<file path="src/rtl/scsi_dma_responder_if.sv">
// Host-side bus of the SCSI DMA responder: register strobes, DMA handshake,
// and the read-data/interrupt/request returns.
interface scsi_dma_responder_if;
    logic       SCSI_CS;
    logic       A0;
    logic       DACK;
    logic       RE;
    logic       WE;
    logic [7:0] DIN;
    logic [7:0] DOUT;
    logic       DOE;
    logic       DREQ_;
    logic       INTRQ;

    modport slave (
        input  SCSI_CS, A0, DACK, RE, WE, DIN,
        output DOUT, DOE, DREQ_, INTRQ
    );

    modport master (
        output SCSI_CS, A0, DACK, RE, WE, DIN,
        input  DOUT, DOE, DREQ_, INTRQ
    );
endinterface

</file>
<file path="src/rtl/scsi_dma_responder.sv">
// SCSI DMA responder: 8-byte FIFO between a device port and a host bus that
// reaches it either through indexed registers or a DREQ_/DACK DMA handshake.
module scsi_dma_responder (
    input  logic                 CLK90,
    input  logic                 CRESET_,
    scsi_dma_responder_if.slave  bus,
    input  logic                 DEV_WR,
    input  logic [7:0]           DEV_WDATA,
    input  logic                 DEV_RD,
    output logic [7:0]           DEV_RDATA,
    output logic                 DEV_FULL,
    output logic                 DEV_EMPTY
);
    typedef enum logic [2:0] {S_IDLE, S_REQ, S_ACK, S_HOLD, S_DONE} state_t;
    state_t state, state_nxt;

    logic [7:0]  mem [8];
    logic [2:0]  wp, rp;
    logic [3:0]  cnt;
    logic [4:0]  addr;
    logic [15:0] tc;
    logic        dmaen, dir;
    logic        st_done, st_under, st_over, st_coll, intrq;
    logic [7:0]  cap;
    logic        saw_rd, saw_wr;
    logic        reg_wr_p1, reg_rd_p1;
    logic        doe_p1;
    logic [7:0]  dout_p1;
    logic        doe_nxt;
    logic [7:0]  dout_nxt, reg_rdata;
    logic        dma_pop, dma_push, tc_dec, done_set;

    // DMA owns the bus whenever DACK is up; a concurrent chip select is a collision.
    logic dma_strobe, cs_ok, cs_coll, reg_wr_s, reg_wr_go, reg_rd_s, reg_rd_rel;
    logic dma_active, dma_rd_s, dma_wr_s, wrong_dir, start_ok;
    assign dma_strobe = bus.DACK & (bus.RE | bus.WE);
    assign cs_ok      = bus.SCSI_CS & ~bus.DACK;
    assign cs_coll    = bus.SCSI_CS & bus.DACK & (bus.RE | bus.WE);
    assign reg_wr_s   = cs_ok & bus.WE;
    assign reg_wr_go  = reg_wr_s & ~reg_wr_p1;
    assign reg_rd_s   = cs_ok & bus.RE & bus.A0;
    assign reg_rd_rel = reg_rd_p1 & ~reg_rd_s;
    assign dma_active = (state == S_REQ) || (state == S_ACK);
    assign dma_rd_s   = dma_active & bus.DACK & bus.RE;
    assign dma_wr_s   = dma_active & bus.DACK & bus.WE;
    assign wrong_dir  = dir ? dma_wr_s : dma_rd_s;
    assign start_ok   = dmaen & (tc != 16'd0) & (dir ? (cnt != 4'd0) : (cnt != 4'd8));

    logic dev_pop, dev_push, pop_req, push_req, pop_ok, push_ok, clr_status;
    logic [7:0] push_data;
    assign dev_pop    = DEV_RD & ~dma_pop;
    assign dev_push   = DEV_WR & ~dma_push;
    assign pop_req    = dma_pop | dev_pop;
    assign push_req   = dma_push | dev_push;
    assign pop_ok     = pop_req & (cnt != 4'd0);
    assign push_ok    = push_req & ((cnt != 4'd8) | pop_ok);
    assign push_data  = dma_push ? cap : DEV_WDATA;
    assign clr_status = reg_rd_rel & (addr == 5'h17);

    assign DEV_FULL  = (cnt == 4'd8);
    assign DEV_EMPTY = (cnt == 4'd0);
    assign bus.DREQ_ = (state != S_REQ);
    assign bus.INTRQ = intrq;
    assign bus.DOE   = doe_p1;
    assign bus.DOUT  = dout_p1;

    always_comb begin
        case (addr)
            5'h12:   reg_rdata = tc[15:8];
            5'h13:   reg_rdata = tc[7:0];
            5'h15:   reg_rdata = {6'b0, dir, dmaen};
            5'h17:   reg_rdata = {st_done, st_under, st_over, st_coll, 4'b0};
            default: reg_rdata = 8'h00;
        endcase
    end

    always_comb begin
        doe_nxt  = (bus.SCSI_CS | bus.DACK) & bus.RE;
        dout_nxt = 8'h00;
        if (bus.DACK & bus.RE)
            dout_nxt = (dma_active & dir & (cnt != 4'd0)) ? mem[rp] : 8'h00;
        else if (bus.SCSI_CS & bus.RE)
            dout_nxt = bus.A0 ? reg_rdata : {intrq, 6'b0, dmaen};
    end

    always_comb begin
        state_nxt = state;
        dma_pop   = 1'b0;
        dma_push  = 1'b0;
        tc_dec    = 1'b0;
        done_set  = 1'b0;
        case (state)
            S_IDLE: if (start_ok) state_nxt = S_REQ;
            S_REQ: begin
                if (!dmaen)          state_nxt = S_IDLE;
                else if (dma_strobe) state_nxt = S_ACK;
            end
            S_ACK: begin
                if (!dma_strobe) begin
                    state_nxt = S_HOLD;
                    tc_dec    = 1'b1;
                    dma_pop   = dir & saw_rd;
                    dma_push  = ~dir & saw_wr;
                end
            end
            S_HOLD: begin
                if (tc == 16'd0)   state_nxt = S_DONE;
                else if (start_ok) state_nxt = S_REQ;
                else               state_nxt = S_IDLE;
            end
            S_DONE: begin
                done_set  = 1'b1;
                state_nxt = S_IDLE;
            end
            default: state_nxt = S_IDLE;
        endcase
    end

    // Stage p1: strobe history, bus read data and DMA strobe tracking.
    always_ff @(posedge CLK90 or negedge CRESET_) begin
        if (!CRESET_) begin
            state     <= S_IDLE;
            saw_rd    <= 1'b0;
            saw_wr    <= 1'b0;
            reg_wr_p1 <= 1'b0;
            reg_rd_p1 <= 1'b0;
            doe_p1    <= 1'b0;
            dout_p1   <= 8'h00;
        end else begin
            state     <= state_nxt;
            reg_wr_p1 <= reg_wr_s;
            reg_rd_p1 <= reg_rd_s;
            doe_p1    <= doe_nxt;
            dout_p1   <= dout_nxt;
            if (state == S_REQ) begin
                saw_rd <= dma_rd_s;
                saw_wr <= dma_wr_s;
            end else if (state == S_ACK) begin
                saw_rd <= saw_rd | dma_rd_s;
                saw_wr <= saw_wr | dma_wr_s;
            end
        end
    end

    always_ff @(posedge CLK90) begin
        if (dma_wr_s) cap <= bus.DIN;
        if (push_ok)  mem[wp] <= push_data;
    end

    always_ff @(posedge CLK90 or negedge CRESET_) begin
        if (!CRESET_) begin
            wp        <= 3'd0;
            rp        <= 3'd0;
            cnt       <= 4'd0;
            DEV_RDATA <= 8'h00;
        end else begin
            if (push_ok) wp <= wp + 3'd1;
            if (pop_ok)  rp <= rp + 3'd1;
            cnt <= cnt + {3'b0, push_ok} - {3'b0, pop_ok};
            if (dev_pop) DEV_RDATA <= pop_ok ? mem[rp] : 8'h00;
        end
    end

    // Register file; TC is frozen against host writes while a transfer is in flight.
    always_ff @(posedge CLK90 or negedge CRESET_) begin
        if (!CRESET_) begin
            addr     <= 5'd0;
            tc       <= 16'd0;
            dmaen    <= 1'b0;
            dir      <= 1'b0;
            st_done  <= 1'b0;
            st_under <= 1'b0;
            st_over  <= 1'b0;
            st_coll  <= 1'b0;
            intrq    <= 1'b0;
        end else begin
            if (reg_rd_rel) addr <= addr + 5'd1;
            if (reg_wr_go) begin
                if (!bus.A0) begin
                    addr <= bus.DIN[4:0];
                end else begin
                    addr <= addr + 5'd1;
                    case (addr)
                        5'h12: if (state == S_IDLE) tc[15:8] <= bus.DIN;
                        5'h13: if (state == S_IDLE) tc[7:0]  <= bus.DIN;
                        5'h15: begin
                            dir   <= bus.DIN[1];
                            dmaen <= bus.DIN[0];
                        end
                        default: ;
                    endcase
                end
            end
            if (tc_dec)   tc    <= tc - 16'd1;
            if (done_set) dmaen <= 1'b0;
            st_done  <= (st_done  & ~clr_status) | done_set;
            st_under <= (st_under & ~clr_status) | (pop_req & (cnt == 4'd0));
            st_over  <= (st_over  & ~clr_status) | (push_req & ~push_ok);
            st_coll  <= (st_coll  & ~clr_status) | cs_coll | wrong_dir;
            intrq    <= (intrq    & ~clr_status) | done_set;
        end
    end
endmodule
</file>
<file path="src/flat_wrapper.sv">
// flat-port wrapper written by rule: the top's interface ports become plain ports
module scsi_dma_responder_flat 
  (CLK90, CRESET_, DEV_WR, DEV_WDATA, DEV_RD, DEV_RDATA, DEV_FULL, DEV_EMPTY, bus_SCSI_CS, bus_A0, bus_DACK, bus_RE, bus_WE, bus_DIN, bus_DOUT, bus_DOE, bus_DREQ_, bus_INTRQ);
  scsi_dma_responder_if bus_i ();
  input  logic CLK90;
  input  logic CRESET_;
  input  logic DEV_WR;
  input  logic [7:0] DEV_WDATA;
  input  logic DEV_RD;
  output logic [7:0] DEV_RDATA;
  output logic DEV_FULL;
  output logic DEV_EMPTY;
  input wire logic [$bits(bus_i.SCSI_CS)-1:0] bus_SCSI_CS;
  input wire logic [$bits(bus_i.A0)-1:0] bus_A0;
  input wire logic [$bits(bus_i.DACK)-1:0] bus_DACK;
  input wire logic [$bits(bus_i.RE)-1:0] bus_RE;
  input wire logic [$bits(bus_i.WE)-1:0] bus_WE;
  input wire logic [$bits(bus_i.DIN)-1:0] bus_DIN;
  output wire logic [$bits(bus_i.DOUT)-1:0] bus_DOUT;
  output wire logic [$bits(bus_i.DOE)-1:0] bus_DOE;
  output wire logic [$bits(bus_i.DREQ_)-1:0] bus_DREQ_;
  output wire logic [$bits(bus_i.INTRQ)-1:0] bus_INTRQ;
  assign bus_i.SCSI_CS = bus_SCSI_CS;
  assign bus_i.A0 = bus_A0;
  assign bus_i.DACK = bus_DACK;
  assign bus_i.RE = bus_RE;
  assign bus_i.WE = bus_WE;
  assign bus_i.DIN = bus_DIN;
  assign bus_DOUT = bus_i.DOUT;
  assign bus_DOE = bus_i.DOE;
  assign bus_DREQ_ = bus_i.DREQ_;
  assign bus_INTRQ = bus_i.INTRQ;
  scsi_dma_responder u_core (.CLK90(CLK90), .CRESET_(CRESET_), .bus(bus_i), .DEV_WR(DEV_WR), .DEV_WDATA(DEV_WDATA), .DEV_RD(DEV_RD), .DEV_RDATA(DEV_RDATA), .DEV_FULL(DEV_FULL), .DEV_EMPTY(DEV_EMPTY));
endmodule
</file>
<file path="config.mk">
export PLATFORM = ihp-sg13g2
export DESIGN_NAME = scsi_dma_responder_flat
export DESIGN_NICKNAME = d
export VERILOG_FILES = /design/src/rtl/scsi_dma_responder_if.sv /design/src/rtl/scsi_dma_responder.sv /design/src/flat_wrapper.sv
export SDC_FILE = /design/constraint.sdc
export NUM_CORES = 1
export LEC_CHECK = 0
export ABC_CLOCK_PERIOD_IN_PS = 4280
export BUFFER_PORTS_ARGS = -buffer_cell sg13g2_buf_2
export CAP_MARGIN = 20
export CORE_AREA = 20 20 168 171
export DETAILED_ROUTE_END_ITERATION = 10
export DIE_AREA = 0 0 188 191
export PLACE_DENSITY = 0.73
export SLEW_MARGIN = 10
export SYNTH_ARGS = -nofsm -noshare
export SYNTH_HDL_FRONTEND = slang
export SYNTH_SLANG_ARGS = --single-unit
</file>
<file path="constraint.sdc">
create_clock -name CLK90 -period 4.28 [get_ports CLK90]
set_clock_uncertainty 0.1 [all_clocks]
set_input_delay 0.428 -clock CLK90 [delete_from_list [all_inputs] [get_ports CLK90]]
set_output_delay 0.428 -clock CLK90 [all_outputs]
set_load 0.005 [all_outputs]
</file>
# ---- Yosys cells after proc, flatten, opt, wreduce, memory -nomap -nowiden
# Memories as Yosys holds them, arrays and structs flattened.
# Cells that the tools add are included.
dict set report word_totals {
  regBits 70
  latchBits 0
  mem_bits_rw 64
  mem_bits_ro 0
  out_inout_bits 21
  elab_cells 160
  mem_count 1
}
dict set report classes {
  addsub 6
  multipliers 0
  div_mod_pow 0
  order_cmp 0
  eq_ne 14
  shifts 0
  mux 42
  n_bitwise 54
  reduce_logical 21
}
# memory words word_bits rd rd_ports_with_merged_regs wr line_no
set memory_table {}
lappend memory_table {u_core.mem 8 8 1 0 1 scsi_dma_responder.sv:17} ;# logic [7:0] mem [8];
# operator n
set op_table {}
lappend op_table {{$mux 8} 9}
lappend op_table {{$mux 16} 3}
lappend op_table {{$and 1x1->1} 33}
lappend op_table {{$pmux 8 s4} 1}
lappend op_table {{$eq 5x5->1 const B} 4}
lappend op_table {{$mux 1} 20}
lappend op_table {{$reduce_bool 2->1} 10}
lappend op_table {{$logic_not 16->1} 1}
lappend op_table {{$reduce_bool 16->1} 1}
lappend op_table {{$sub 16x1->16 const B} 1}
lappend op_table {{$mux 3} 5}
lappend op_table {{$mux 5} 3}
lappend op_table {{$or 1x1->1} 13}
lappend op_table {{$pmux 3 s4} 1}
lappend op_table {{$reduce_and 3->1} 3}
lappend op_table {{$not 1->1} 8}
lappend op_table {{$reduce_and 4->1} 2}
lappend op_table {{$add 3x1->3 const B} 2}
lappend op_table {{$eq 3x2->1 const B} 2}
lappend op_table {{$add 5x1->5 const B} 1}
lappend op_table {{$add 4x1->4} 1}
lappend op_table {{$eq 4x4->1 const B} 1}
lappend op_table {{$logic_not 4->1} 1}
lappend op_table {{$ne 4x4->1 const B} 1}
lappend op_table {{10 further kinds} 10}

# ---- Logic depth before layout (Yosys ltp)
# Gate-level depths: netlist of run 1.
dict set report logic_depth {
  ltp_word 13
  ltp_mapped 9
  depth_no_buf 6
}

# ---- Least setup slack after synthesis of run 1
# OpenSTA, ideal clock, no wires.
dict set report synth_timing {
  path_type {input to register}
  from {input bus_WE}
  to {memory u_core.mem[0][0]}
  setup_time_ns 0.118
  arrival_ns 1.396
  required_ns 4.062
  path_slack_ns 2.666
  cell_stages 9
  path_buffers 4
  path_cell_list {o21ai_1 -> buf_2 -> nand4_1 -> buf_2 -> a22oi_1 -> buf_8 -> nand3b_1 -> buf_4 -> mux2_1}
}
dict set report synth_via {
  elab_chain_cells 12
}
# element line_no
set synth_rtl {}
lappend synth_rtl {{start, declared} flat_wrapper.sv:17} ;# input wire logic [$bits(bus_i.WE)-1:0] bus_WE;
lappend synth_rtl {{$or 1x1->1 *} scsi_dma_responder.sv:36} ;# assign dma_strobe = bus.DACK & (bus.RE | bus.WE);
lappend synth_rtl {{$and 1x1->1 *} scsi_dma_responder.sv:36}
lappend synth_rtl {{$mux 1} scsi_dma_responder.sv:99} ;# if (!dma_strobe) begin
lappend synth_rtl {{$mux 1} scsi_dma_responder.sv:92} ;# case (state)
lappend synth_rtl {{$not 1->1} scsi_dma_responder.sv:51} ;# assign dev_pop = DEV_RD & ~dma_pop;
lappend synth_rtl {{$and 1x1->1} scsi_dma_responder.sv:51}
lappend synth_rtl {{$or 1x1->1} scsi_dma_responder.sv:53} ;# assign pop_req = dma_pop | dev_pop;
lappend synth_rtl {{$and 1x1->1} scsi_dma_responder.sv:55} ;# assign pop_ok = pop_req & (cnt != 4'd0);
lappend synth_rtl {{$or 1x1->1} scsi_dma_responder.sv:56} ;# assign push_ok = push_req & ((cnt != 4'd8) | pop_ok);
lappend synth_rtl {{$and 1x1->1} scsi_dma_responder.sv:56}
lappend synth_rtl {{$mux 1} scsi_dma_responder.sv:147} ;# if (push_ok) mem[wp] <= push_data;
lappend synth_rtl {{$mux 1 (implied by the code)} scsi_dma_responder.sv:147}
lappend synth_rtl {{end, declared} scsi_dma_responder.sv:17}
# Every way passes the cells marked *; elsewhere a longest branch is shown, timed or not.

# ---- Final worst setup path of run 1
dict set report layout_timing {
  from {input bus_RE}
  to {memory u_core.mem[3][2]}
}
dict set report layout_via {
  elab_chain_cells 12
}
# element line_no
set layout_rtl {}
lappend layout_rtl {{start, declared} flat_wrapper.sv:16} ;# input wire logic [$bits(bus_i.RE)-1:0] bus_RE;
lappend layout_rtl {{$or 1x1->1 *} scsi_dma_responder.sv:36}
lappend layout_rtl {{$and 1x1->1 *} scsi_dma_responder.sv:36}
lappend layout_rtl {{$mux 1} scsi_dma_responder.sv:99}
lappend layout_rtl {{$mux 1} scsi_dma_responder.sv:92}
lappend layout_rtl {{$not 1->1} scsi_dma_responder.sv:51}
lappend layout_rtl {{$and 1x1->1} scsi_dma_responder.sv:51}
lappend layout_rtl {{$or 1x1->1} scsi_dma_responder.sv:53}
lappend layout_rtl {{$and 1x1->1} scsi_dma_responder.sv:55}
lappend layout_rtl {{$or 1x1->1} scsi_dma_responder.sv:56}
lappend layout_rtl {{$and 1x1->1} scsi_dma_responder.sv:56}
lappend layout_rtl {{$mux 1} scsi_dma_responder.sv:147}
lappend layout_rtl {{$mux 1 (implied by the code)} scsi_dma_responder.sv:147}
# Marked as above.

==> results of run 1 <==
## metrics by stage
stage	area [µm²]	util, %	hold WS [ns]	power [mW]	instances
finish	14200	65.3	0.146	5.15	739
CTS	14200	65.3	0.127	5.16	739
global placement	12700	58.3	0.142	3.55	684
floorplan	12500	-	0.138	3.32	661
detailed placement	12700	58.3	0.146	3.59	684
global route	14200	65.3	0.133	5.35	739
## sequential cells by signal, summed over array words and instances (netlist names), 3 cells and up
signal,cells
u_core.state,3
u_core.cnt,4
u_core.mem,64
u_core.addr,5
u_core.wp,3
u_core.bus.DOUT,8
u_core.tc,16
u_core.cap,8
u_core.DEV_RDATA,8
u_core.rp,3
## cells in the final DEF (no fill, tap or decap), types with 18 or more instances in the layout
| master | n |
|---|---|
| inv_1 | 33 |
| nand3_1 | 27 |
| mux2_1 | 82 |
| a21oi_1 | 19 |
| buf_1 | 26 |
| dfrbpq_1 | 134 |
| buf_8 | 33 |
| nor2b_1 | 18 |
| nor3_1 | 18 |
| tiehi | 72 |
| nand2_1 | 47 |
| buf_2 | 45 |
| o21ai_1 | 32 |
## power groups by stage
stage / Combinational, mW / Sequential, mW / Clock (mW)
detailed placement: 1.01 / 2.58 / 0
floorplan: 0.850 / 2.47 / 0
finish: 1.02 / 2.57 / 1.56
global route: 1.10 / 2.61 / 1.63
global placement: 0.988 / 2.56 / 0
CTS: 1.02 / 2.57 / 1.57
## worst max-delay path: cells and delay by family
kind / cells / cell delay (ns)
compound gates: 2 / 0.61
buf+inv: 2 / 0.31
mux: 1 / 0.27
simple gates: 2 / 1.07
## per-layer routing
metal	vias up	track usage (%)	routed length, µm
Metal4	0	0	333
Metal5	-	0	0
Metal3	68	14.5	10700
Metal2	2196	19.6	10700
Metal1	2447	-	-
## cells by family after synthesis
group,Yosys count,synth area share [%]
simple gates,178,13.5
flops,134,54.6
mux,98,17.4
other cells,1,0.0603
xor+xnor,13,1.57
compound gates,90,7.87
buf+inv,76,4.95
## layout make-up
| cell class | instances | area, µm² |
|---|---|---|
| clock buffers | 49 | 1500 |
| flip-flops and latches | 134 | 6560 |
| multi-input cells | 379 | 4860 |
| repair buffers | 71 | 597 |
| fillers | 1008 | 7560 |
| clock inverters | 6 | 32.7 |
| tie cells | 72 | 523 |
| inverters | 28 | 154 |
## worst paths after layout
kind,start,endpoint,cells past startpoint
worst max-delay path,bus_RE,u_core.mem[3][2],7
worst min-delay path,bus_DIN[2],u_core.addr[2],3
worst max register to register,u_core.state[1],u_core.mem[3][2],6
worst min register to register,u_core.tc[15],u_core.state[2],1
max in group asynchronous,CRESET_,u_core.tc[11],5
min in group asynchronous,CRESET_,u_core.state[1],1
==> results.toml, run 1 <==
[power]
leakagePower_nw = 580
clkPwrFrac_pct = 30.3
internal_power_mw = 4.06
p_per_area_nw_per_um2 = 362
peakVddDrop_v = 0.00913
power.share.sequential_pct = 49.9
power_switching_mw = 1.09
p_sw_share_pct = 21.2
pwr-share-comb_pct = 19.8

[die]
coreArea_um2 = 21800
tap_cells = 0
dieArea_um2 = 35900
num_io_pins = 46
rows = 39
die_x_um = 188
dieHeight_um = 191
start_util_pct = 55.2

[cts]
cts_tree = "done"
clk_latency_ns = 0.37
cts_setup_buffers = 0
clock_sinks = 134
cts-hold-fix-buffers = 0
clk_pin_slew_worst_paths_ns = 0.02
cts_buffers = 49
clk_path_buf_depth = 3
cts_root_buf = "buf_8"
cts_resized = 0
cts_max_level = 5

[routing]
wire_per_inst_um = 29.4
antenna_left = 0
vias = 4711
drt-total-wl_um = 21800
firstDrtPassIters = 4
via_per_inst = 6.37
drc_errors = 0
drt-initial-drc-count = 243

[global_routing]
grt-ovfl-total = 0
grt_usage_pct = 8.40
grt_pass1_vias = 5000
antenna_found_initial = 0
grt_max_degree = 17
grt_pass1_wl_um = 34400

[yosys]
syn-instance-count = 590
ys_types = 36
synth_most_common_cell = "dfrbpq_1"
yosys.area.top_type = "dfrbpq_1"
netlist_area_um2 = 12000
yosys-top-cells-count = "dfrbpq_1, mux2_1, nand2_1"
ys_ff_latch = 134
synth_area_per_cell_um2 = 20.4
synthTopCellsByArea = "dfrbpq_1, mux2_1, mux4_1"
synth_top_area_share_pct = 54.6
synth_flop_cell = "dfrbpq_1"
ys_seq_area_share_pct = 54.6
synth.yosys.warnings = 1

[sta]
finalCritPeriodShare_pct = 59.4
drv_fanout = 1
relSlewSlack_pct = 67.9
rsz0062_at_grt = "false"
fmax_mhz = 393
period_needed_ns = 2.54
final_max_slew_viol_count = 0
tightestPinTransition_ns = 0.806
hold_viol_final = 0
finalSetupTns_ns = 0
worst_slack_ns = 1.74
setup_viol = 0

[run_status]
outcome = "finished, violations left"
violations = "fanout limit"

[worst_setup_path]
reg2reg_slack_ns = 1.76
slowest_delay_ns = 0.70
start_kind = "input pin"
crit_top_cell = "nand4_1"
crit_arrival_ns = 2.68
critPathMaxFanout = 8
cp_data_required_time_ns = 4.42
criticalPathCategory = "in2reg"
critPathSlowestCell = "nand4_1"
crit_chain = "buf_2 > o21ai_1 > nand4_1 > a22oi_1 > buf_1 > nand4_1 > mux2_1"
end_kind = "register"

[cells_and_area]
drive_gt1_share_pct = 13.5
area_growth_pct = 18.4
num-nets-final = 760
antenna_cells = 0

[place]
dp_slack_ns = 1.38
io_buffers = 45
dp_hpwl_um = 15900
routabilityCongestion = 0.544

[run]
drv_cap = 0

[worst_hold_path]
hp-class = "in2reg"
Note: power is estimated with default switching activity, not from simulation.
==> run 2: changes to the inputs <==
--- a/config.mk
+++ b/config.mk
@@ -5,13 +5,14 @@
 export SDC_FILE = /design/constraint.sdc
 export NUM_CORES = 1
 export LEC_CHECK = 0
-export ABC_CLOCK_PERIOD_IN_PS = 4280
+export ABC_AREA = 1
+export ABC_CLOCK_PERIOD_IN_PS = 2100
 export BUFFER_PORTS_ARGS = -buffer_cell sg13g2_buf_2
 export CAP_MARGIN = 20
-export CORE_AREA = 20 20 168 171
+export CORE_AREA = 20 20 171 174
 export DETAILED_ROUTE_END_ITERATION = 10
-export DIE_AREA = 0 0 188 191
-export PLACE_DENSITY = 0.73
+export DIE_AREA = 0 0 191 194
+export PLACE_DENSITY = 0.74
 export SLEW_MARGIN = 10
 export SYNTH_ARGS = -nofsm -noshare
 export SYNTH_HDL_FRONTEND = slang
==> constraint.sdc (replaced) <==
create_clock -name CLK90 -period 2.1 [get_ports CLK90]
set_clock_uncertainty 0.1 [all_clocks]
set_input_delay 0.21 -clock CLK90 [delete_from_list [all_inputs] [get_ports CLK90]]
set_output_delay 0.21 -clock CLK90 [all_outputs]
set_load 0.005 [all_outputs]
==> run 2 against run 1 <==
- the run still ends with fanout limit unresolved
- synthesized area hardly changed
- critical path type unchanged
- hold slack got worse by 0.091 ns
- register-to-register slack got worse by 1.5 ns
- flip-flop and latch count unchanged
- total power grew 96%
- critical path depth increased by 6
- wire length up 8.4%
- non-clock buffer count up 29
- largest power group unchanged
- clock power rose by 110%
==> results.toml, run 2 <==
[global_routing]
grt-ovfl-total = 0
grt_usage_pct = 8.76
grt_pass1_wl_um = 36600
antenna_found_initial = 0
grt_max_degree = 17
grt_pass1_vias = 5569

[yosys]
yosys.area.top_type = "dfrbpq_1"
netlist_area_um2 = 12000
ys_ff_latch = 134
synth_top_area_share_pct = 54.6
synth_flop_cell = "dfrbpq_1"
synth_most_common_cell = "dfrbpq_1"
ys_types = 33
syn-instance-count = 706
ys_seq_area_share_pct = 54.6
synth_area_per_cell_um2 = 17.0
synth.yosys.warnings = 1
synthTopCellsByArea = "dfrbpq_1, mux2_1, o21ai_1"
yosys-top-cells-count = "dfrbpq_1, nand2_1, o21ai_1"

[sta]
finalSetupTns_ns = 0
drv_fanout = 1
tightestPinTransition_ns = 0.457
fmax_mhz = 517
setup_viol = 0
period_needed_ns = 1.93
finalCritPeriodShare_pct = 92.0
final_max_slew_viol_count = 0
hold_viol_final = 0
relSlewSlack_pct = 81.8
rsz0062_at_grt = "false"

[die]
start_util_pct = 52.7
tap_cells = 0
die_x_um = 191
dieHeight_um = 194
num_io_pins = 46
coreArea_um2 = 22800
rows = 40
dieArea_um2 = 37100

[cells_and_area]
most-common-layout-cells = "dfrbpq_1, nand2_1, o21ai_1"
final_cell_area_um2 = 14700
final_common_cell = "dfrbpq_1"
final_util_pct = 64.5
reg_top3 = "u_core.mem (64), u_core.tc (16)"
num-nets-final = 915
drive_gt1_share_pct = 13.9
area_growth_pct = 22.3
largest_register = "u_core.mem"
largest_reg_flops = 64
antenna_cells = 0
fillers = 1084

[worst_setup_path]
crit_cells = 13
critPathMaxFanout = 8
reg2reg_slack_ns = 0.27
slowest_delay_ns = 0.36
rr_worst_depth = 13
crit-reg2reg-launch = "u_core.state[2]"
end_kind = "register"
path_buf_inv = 4
crit_top_cell = "nand2_2"
cp_data_required_time_ns = 2.25
crit_arrival_ns = 2.08
criticalPathCategory = "in2reg"
crit_family = "simple AND/OR/NAND/NOR gates"
r2r_end = "u_core.mem[3][3]"
crit_chain = "dlygate4sd3_1 > buf_2 > o21ai_1 > nand2_2 > nor3_2 > nor2_1 > nand2_1 > nand2_2 > inv_2 > nand2_2 > nor3_2 > buf_4 > mux2_1"
critPathSlowestCell = "dlygate4sd3_1"
start_kind = "input pin"

[power]
leakagePower_nw = 615
peakVddDrop_v = 0.0101
p_per_area_nw_per_um2 = 687
p_total_mw = 10.1

[routing]
antenna_left = 0
wl_metal2_um = 11900
firstDrtPassIters = 5
via_per_inst = 6.11
wire_per_inst_um = 26.4
drt-total-wl_um = 23600
drt-initial-drc-count = 326
wl_metal3_um = 10800
vias = 5462
wl_metal4_um = 908
drc_errors = 0

[worst_hold_path]
hp-class = "in2reg"
hold_depth = 3
whs_endpoint = "u_core.st_under"
worstHoldStart = "DEV_RD"

[cts]
cts_setup_buffers = 0
clk_pin_slew_worst_paths_ns = 0.03
cts_tree = "done"
cts_buffers = 49
cts_resized = 0
cts-hold-fix-buffers = 15
clk_latency_ns = 0.37
cts_root_buf = "buf_8"
cts_max_level = 5
clock_sinks = 134
clk_path_buf_depth = 3

[run_status]
outcome = "finished, violations left"
violations = "fanout limit"

[place]
placed_area_um2 = 12900
routabilityCongestion = 0.521
io_buffers = 45
dp_hpwl_um = 17800

[run]
drv_cap = 0
[run 2: worst max-delay path by stage]
| stage | start | endpoint | slack, ns |
|---|---|---|---|
| final | bus_WE | u_core.mem[3][3] | 0.17 |
| after CTS | bus_WE | u_core.mem[3][3] | 0.21 |
| after global routing | bus_RE | u_core.mem[3][3] | 0.06 |
| after detailed placement | bus_WE | u_core.mem[3][3] | 0.19 |
| after floorplan | bus_WE | u_core.mem[3][6] | 0.52 |
| after global placement | bus_WE | u_core.mem[3][4] | 0.28 |
[run 2: cell families after synthesis]
group | count (synthesis) | share of synthesized area (%)
multiplexers | 53 | 8.00
buffers and inverters | 124 | 6.66
XOR/XNOR | 16 | 1.93
other | 1 | 0.0604
AND/OR/NAND/NOR | 209 | 14.9
flip-flops | 134 | 54.6
AO/OA/AOI/OAI | 169 | 13.9
[run 2: power by group]
| group | internal (mW) | switching [mW] |
|---|---|---|
| Sequential | 4.68 | 0.364 |
| Clock | 2.26 | 0.934 |
| Combinational | 0.813 | 1.05 |
| Total | 7.75 | 2.35 |
[run 2: per-layer routing]
metal / track usage, % / vias to the layer above / part of all wire (%)
Metal3: 14.2 / 162 / 46
Metal4: 0.112 / 7 / 3.8
Metal5: 0 / - / 0.12
Metal1: - / 2775 / -
Metal2: 21.7 / 2518 / 50
[run 2: cell type report]
type | instances | area, µm² | share of cell area, %
Sequential cell | 134 | 6560 | 44.7
Multi-Input combinational cell | 447 | 4650 | 31.6
Clock buffer | 49 | 1500 | 10.2
Timing Repair Buffer | 100 | 958 | 6.52
Tie cell | 72 | 523 | 3.55
Inverter | 86 | 474 | 3.22
Clock inverter | 6 | 32.7 | 0.222
[run 2: worst reg2reg max path, stage delays in order, from the launching register on]
cell      delay (ns)
dfrbpq_1        0.20
inv_1           0.05
nand2_2         0.07
nor2_2          0.09
nand2_2         0.09
nor3_2          0.10
nor2_1          0.11
nand2_1         0.08
nand2_2         0.09
inv_2           0.06
nand2_2         0.12
nor3_2          0.22
buf_4           0.19
mux2_1          0.16
[run 2: through the flow]
step | cells | setup slack (ns) | hold WS [ns]
finish | 894 | 0.167 | 0.0551
global route | 894 | 0.0642 | 0.0596
CTS | 894 | 0.212 | 0.0289
detailed placement | 824 | 0.187 | 0.183
global placement | 824 | 0.277 | 0.179
floorplan | 777 | 0.524 | 0.168
==> run 3: changes to the inputs <==
--- a/config.mk
+++ b/config.mk
@@ -12,6 +12,7 @@
 export CORE_AREA = 20 20 171 174
 export DETAILED_ROUTE_END_ITERATION = 10
 export DIE_AREA = 0 0 191 194
+export MAX_ROUTING_LAYER = Metal4
 export PLACE_DENSITY = 0.74
 export SLEW_MARGIN = 10
 export SYNTH_ARGS = -nofsm -noshare
==> run 3 against run 2 <==
- the flow still finishes with violations (fanout limit)
- cell area unchanged
- via count is 0.62% lower
- sequential share of layout area unchanged
- global-route usage up 3.4 points
- fmax decreased by 1.2%
- hold slack worse by 0.00083 ns
- critical path depth unchanged
- setup slack got worse by 0.024 ns
- non-clock buffer count unchanged
- core utilization unchanged
- critical endpoint unchanged
==> results.toml, run 3 (same netlist as run 2, synthesis figures left out) <==
[run_status]
outcome = "finished, violations left"
violations = "fanout limit"

[cts]
cts_buffers = 49
clk_pin_slew_worst_paths_ns = 0.02
cts_max_level = 5
clock_sinks = 134
cts_tree = "done"
cts_root_buf = "buf_8"
cts-hold-fix-buffers = 15
clk_path_buf_depth = 3
clk_latency_ns = 0.37
cts_resized = 0
cts_setup_buffers = 0

[cells_and_area]
final_common_cell = "dfrbpq_1"
drive_gt1_share_pct = 13.9
num-nets-final = 915
antenna_cells = 0
reg_top3 = "u_core.mem (64), u_core.tc (16)"
most-common-layout-cells = "dfrbpq_1, nand2_1, o21ai_1"
final_util_pct = 64.5
multi_input_area_um2 = 4650
area_growth_pct = 22.3
largest_register = "u_core.mem"
seqCellArea_um2 = 6560
final_cell_area_um2 = 14700
largest_reg_flops = 64
fillers = 1084

[sta]
final_max_slew_viol_count = 0
hold_viol_final = 0
tightestPinTransition_ns = 0.451
finalSetupTns_ns = 0
fmax_mhz = 511
relSlewSlack_pct = 82.0
drv_fanout = 1
finalCritPeriodShare_pct = 93.2
rsz0062_at_grt = "false"
period_needed_ns = 1.96
setup_viol = 0
worst_slack_ns = 0.143

[routing]
drc_errors = 0
wire_per_inst_um = 26.4
via_per_inst = 6.07
antenna_left = 0
vias = 5428
drt-total-wl_um = 23600
firstDrtPassIters = 5
drt-initial-drc-count = 333

[power]
peakVddDrop_v = 0.0101
p_per_area_nw_per_um2 = 686
leakagePower_nw = 615

[die]
coreArea_um2 = 22800
dieArea_um2 = 37100
num_io_pins = 46
rows = 40
start_util_pct = 52.7
dieHeight_um = 194
die_x_um = 191
tap_cells = 0

[worst_setup_path]
crit_family = "simple AND/OR/NAND/NOR gates"
start_kind = "input pin"
crit-reg2reg-launch = "u_core.state[2]"
crit_start = "bus_WE"
path_buf_inv = 4
critPathSlowestCell = "dlygate4sd3_1"
crit_arrival_ns = 2.11
end_kind = "register"
slowest_delay_ns = 0.36
endpoint = "u_core.mem[3][3]"
crit_top_cell = "nand2_2"
rr_worst_depth = 13
cp_data_required_time_ns = 2.25
critPathMaxFanout = 8
crit_chain = "dlygate4sd3_1 > buf_2 > o21ai_1 > nand2_2 > nor3_2 > nor2_1 > nand2_1 > nand2_2 > inv_2 > nand2_2 > nor3_2 > buf_4 > mux2_1"
criticalPathCategory = "in2reg"
reg2reg_slack_ns = 0.25
r2r_end = "u_core.mem[3][3]"
crit_cells = 13

[place]
dp_hpwl_um = 17800
io_buffers = 45
placed_area_um2 = 12900
dp_slack_ns = 0.187
routabilityCongestion = 0.648

[global_routing]
grt_max_degree = 17
grt_usage_pct = 12.2
antenna_found_initial = 0
grt_pass1_vias = 5584
grt-ovfl-total = 0
grt_pass1_wl_um = 36700

[worst_hold_path]
hp-class = "in2reg"

[run]
drv_cap = 0
==> run 3: cell counts in the layout (fill, tap and decap cells not counted) <==
No cell type changed its count.
==> run 3: layer usage <==
metal / GRT usage, % / routed length [µm]
Metal3: 14.2 / 10800
Metal2: 21.7 / 12000
Metal4: 0.0868 / 752
Metal5: - / 0
==> run 3: metrics by stage <==
step,hold WS [ns],instances,total power [mW]
floorplan,0.168,777,6.28
global placement,0.179,824,6.78
detailed placement,0.183,824,6.88
CTS,0.0289,894,10.1
global route,0.0599,894,10.5
finish,0.0543,894,10.1
==> run 3: power breakdown <==
group | total (mW) | switching, mW | internal, mW
Combinational | 1.85 | 1.04 | 0.813
Sequential | 5.04 | 0.362 | 4.68
Clock | 3.20 | 0.939 | 2.26
==> run 3: layout make-up <==
class | count | share of cell area [%]
tie | 72 | 3.55
clock buffer | 49 | 10.2
timing repair buffer | 100 | 6.52
inverter | 86 | 3.22
sequential | 134 | 44.7
clock inverter | 6 | 0.222
multi-input combinational | 447 | 31.6
==> run 3: worst min-delay path by stage <==
stage / start / end / slack [ns] / cells after the start
5_1_grt: DEV_RD / u_core.st_under / 0.06 / 3
6_report: DEV_RD / u_core.st_under / 0.05 / 3
2_1_floorplan: u_core.cap[1] / u_core.cap[1] / 0.17 / 2
4_1_cts: DEV_RD / u_core.st_under / 0.03 / 3
3_3_place_gp: u_core.cap[5] / u_core.cap[5] / 0.18 / 2
3_5_place_dp: u_core.cap[3] / u_core.cap[3] / 0.18 / 2
==> run 3: worst register-to-register path: stages, from the launching register on <==
cell and delay, ns:
dfrbpq_1 0.20, inv_1 0.05, nand2_2 0.07, nor2_2 0.09
nand2_2 0.09, nor3_2 0.10, nor2_1 0.11, nand2_1 0.08
nand2_2 0.09, inv_2 0.06, nand2_2 0.12, nor3_2 0.23
buf_4 0.20, mux2_1 0.16
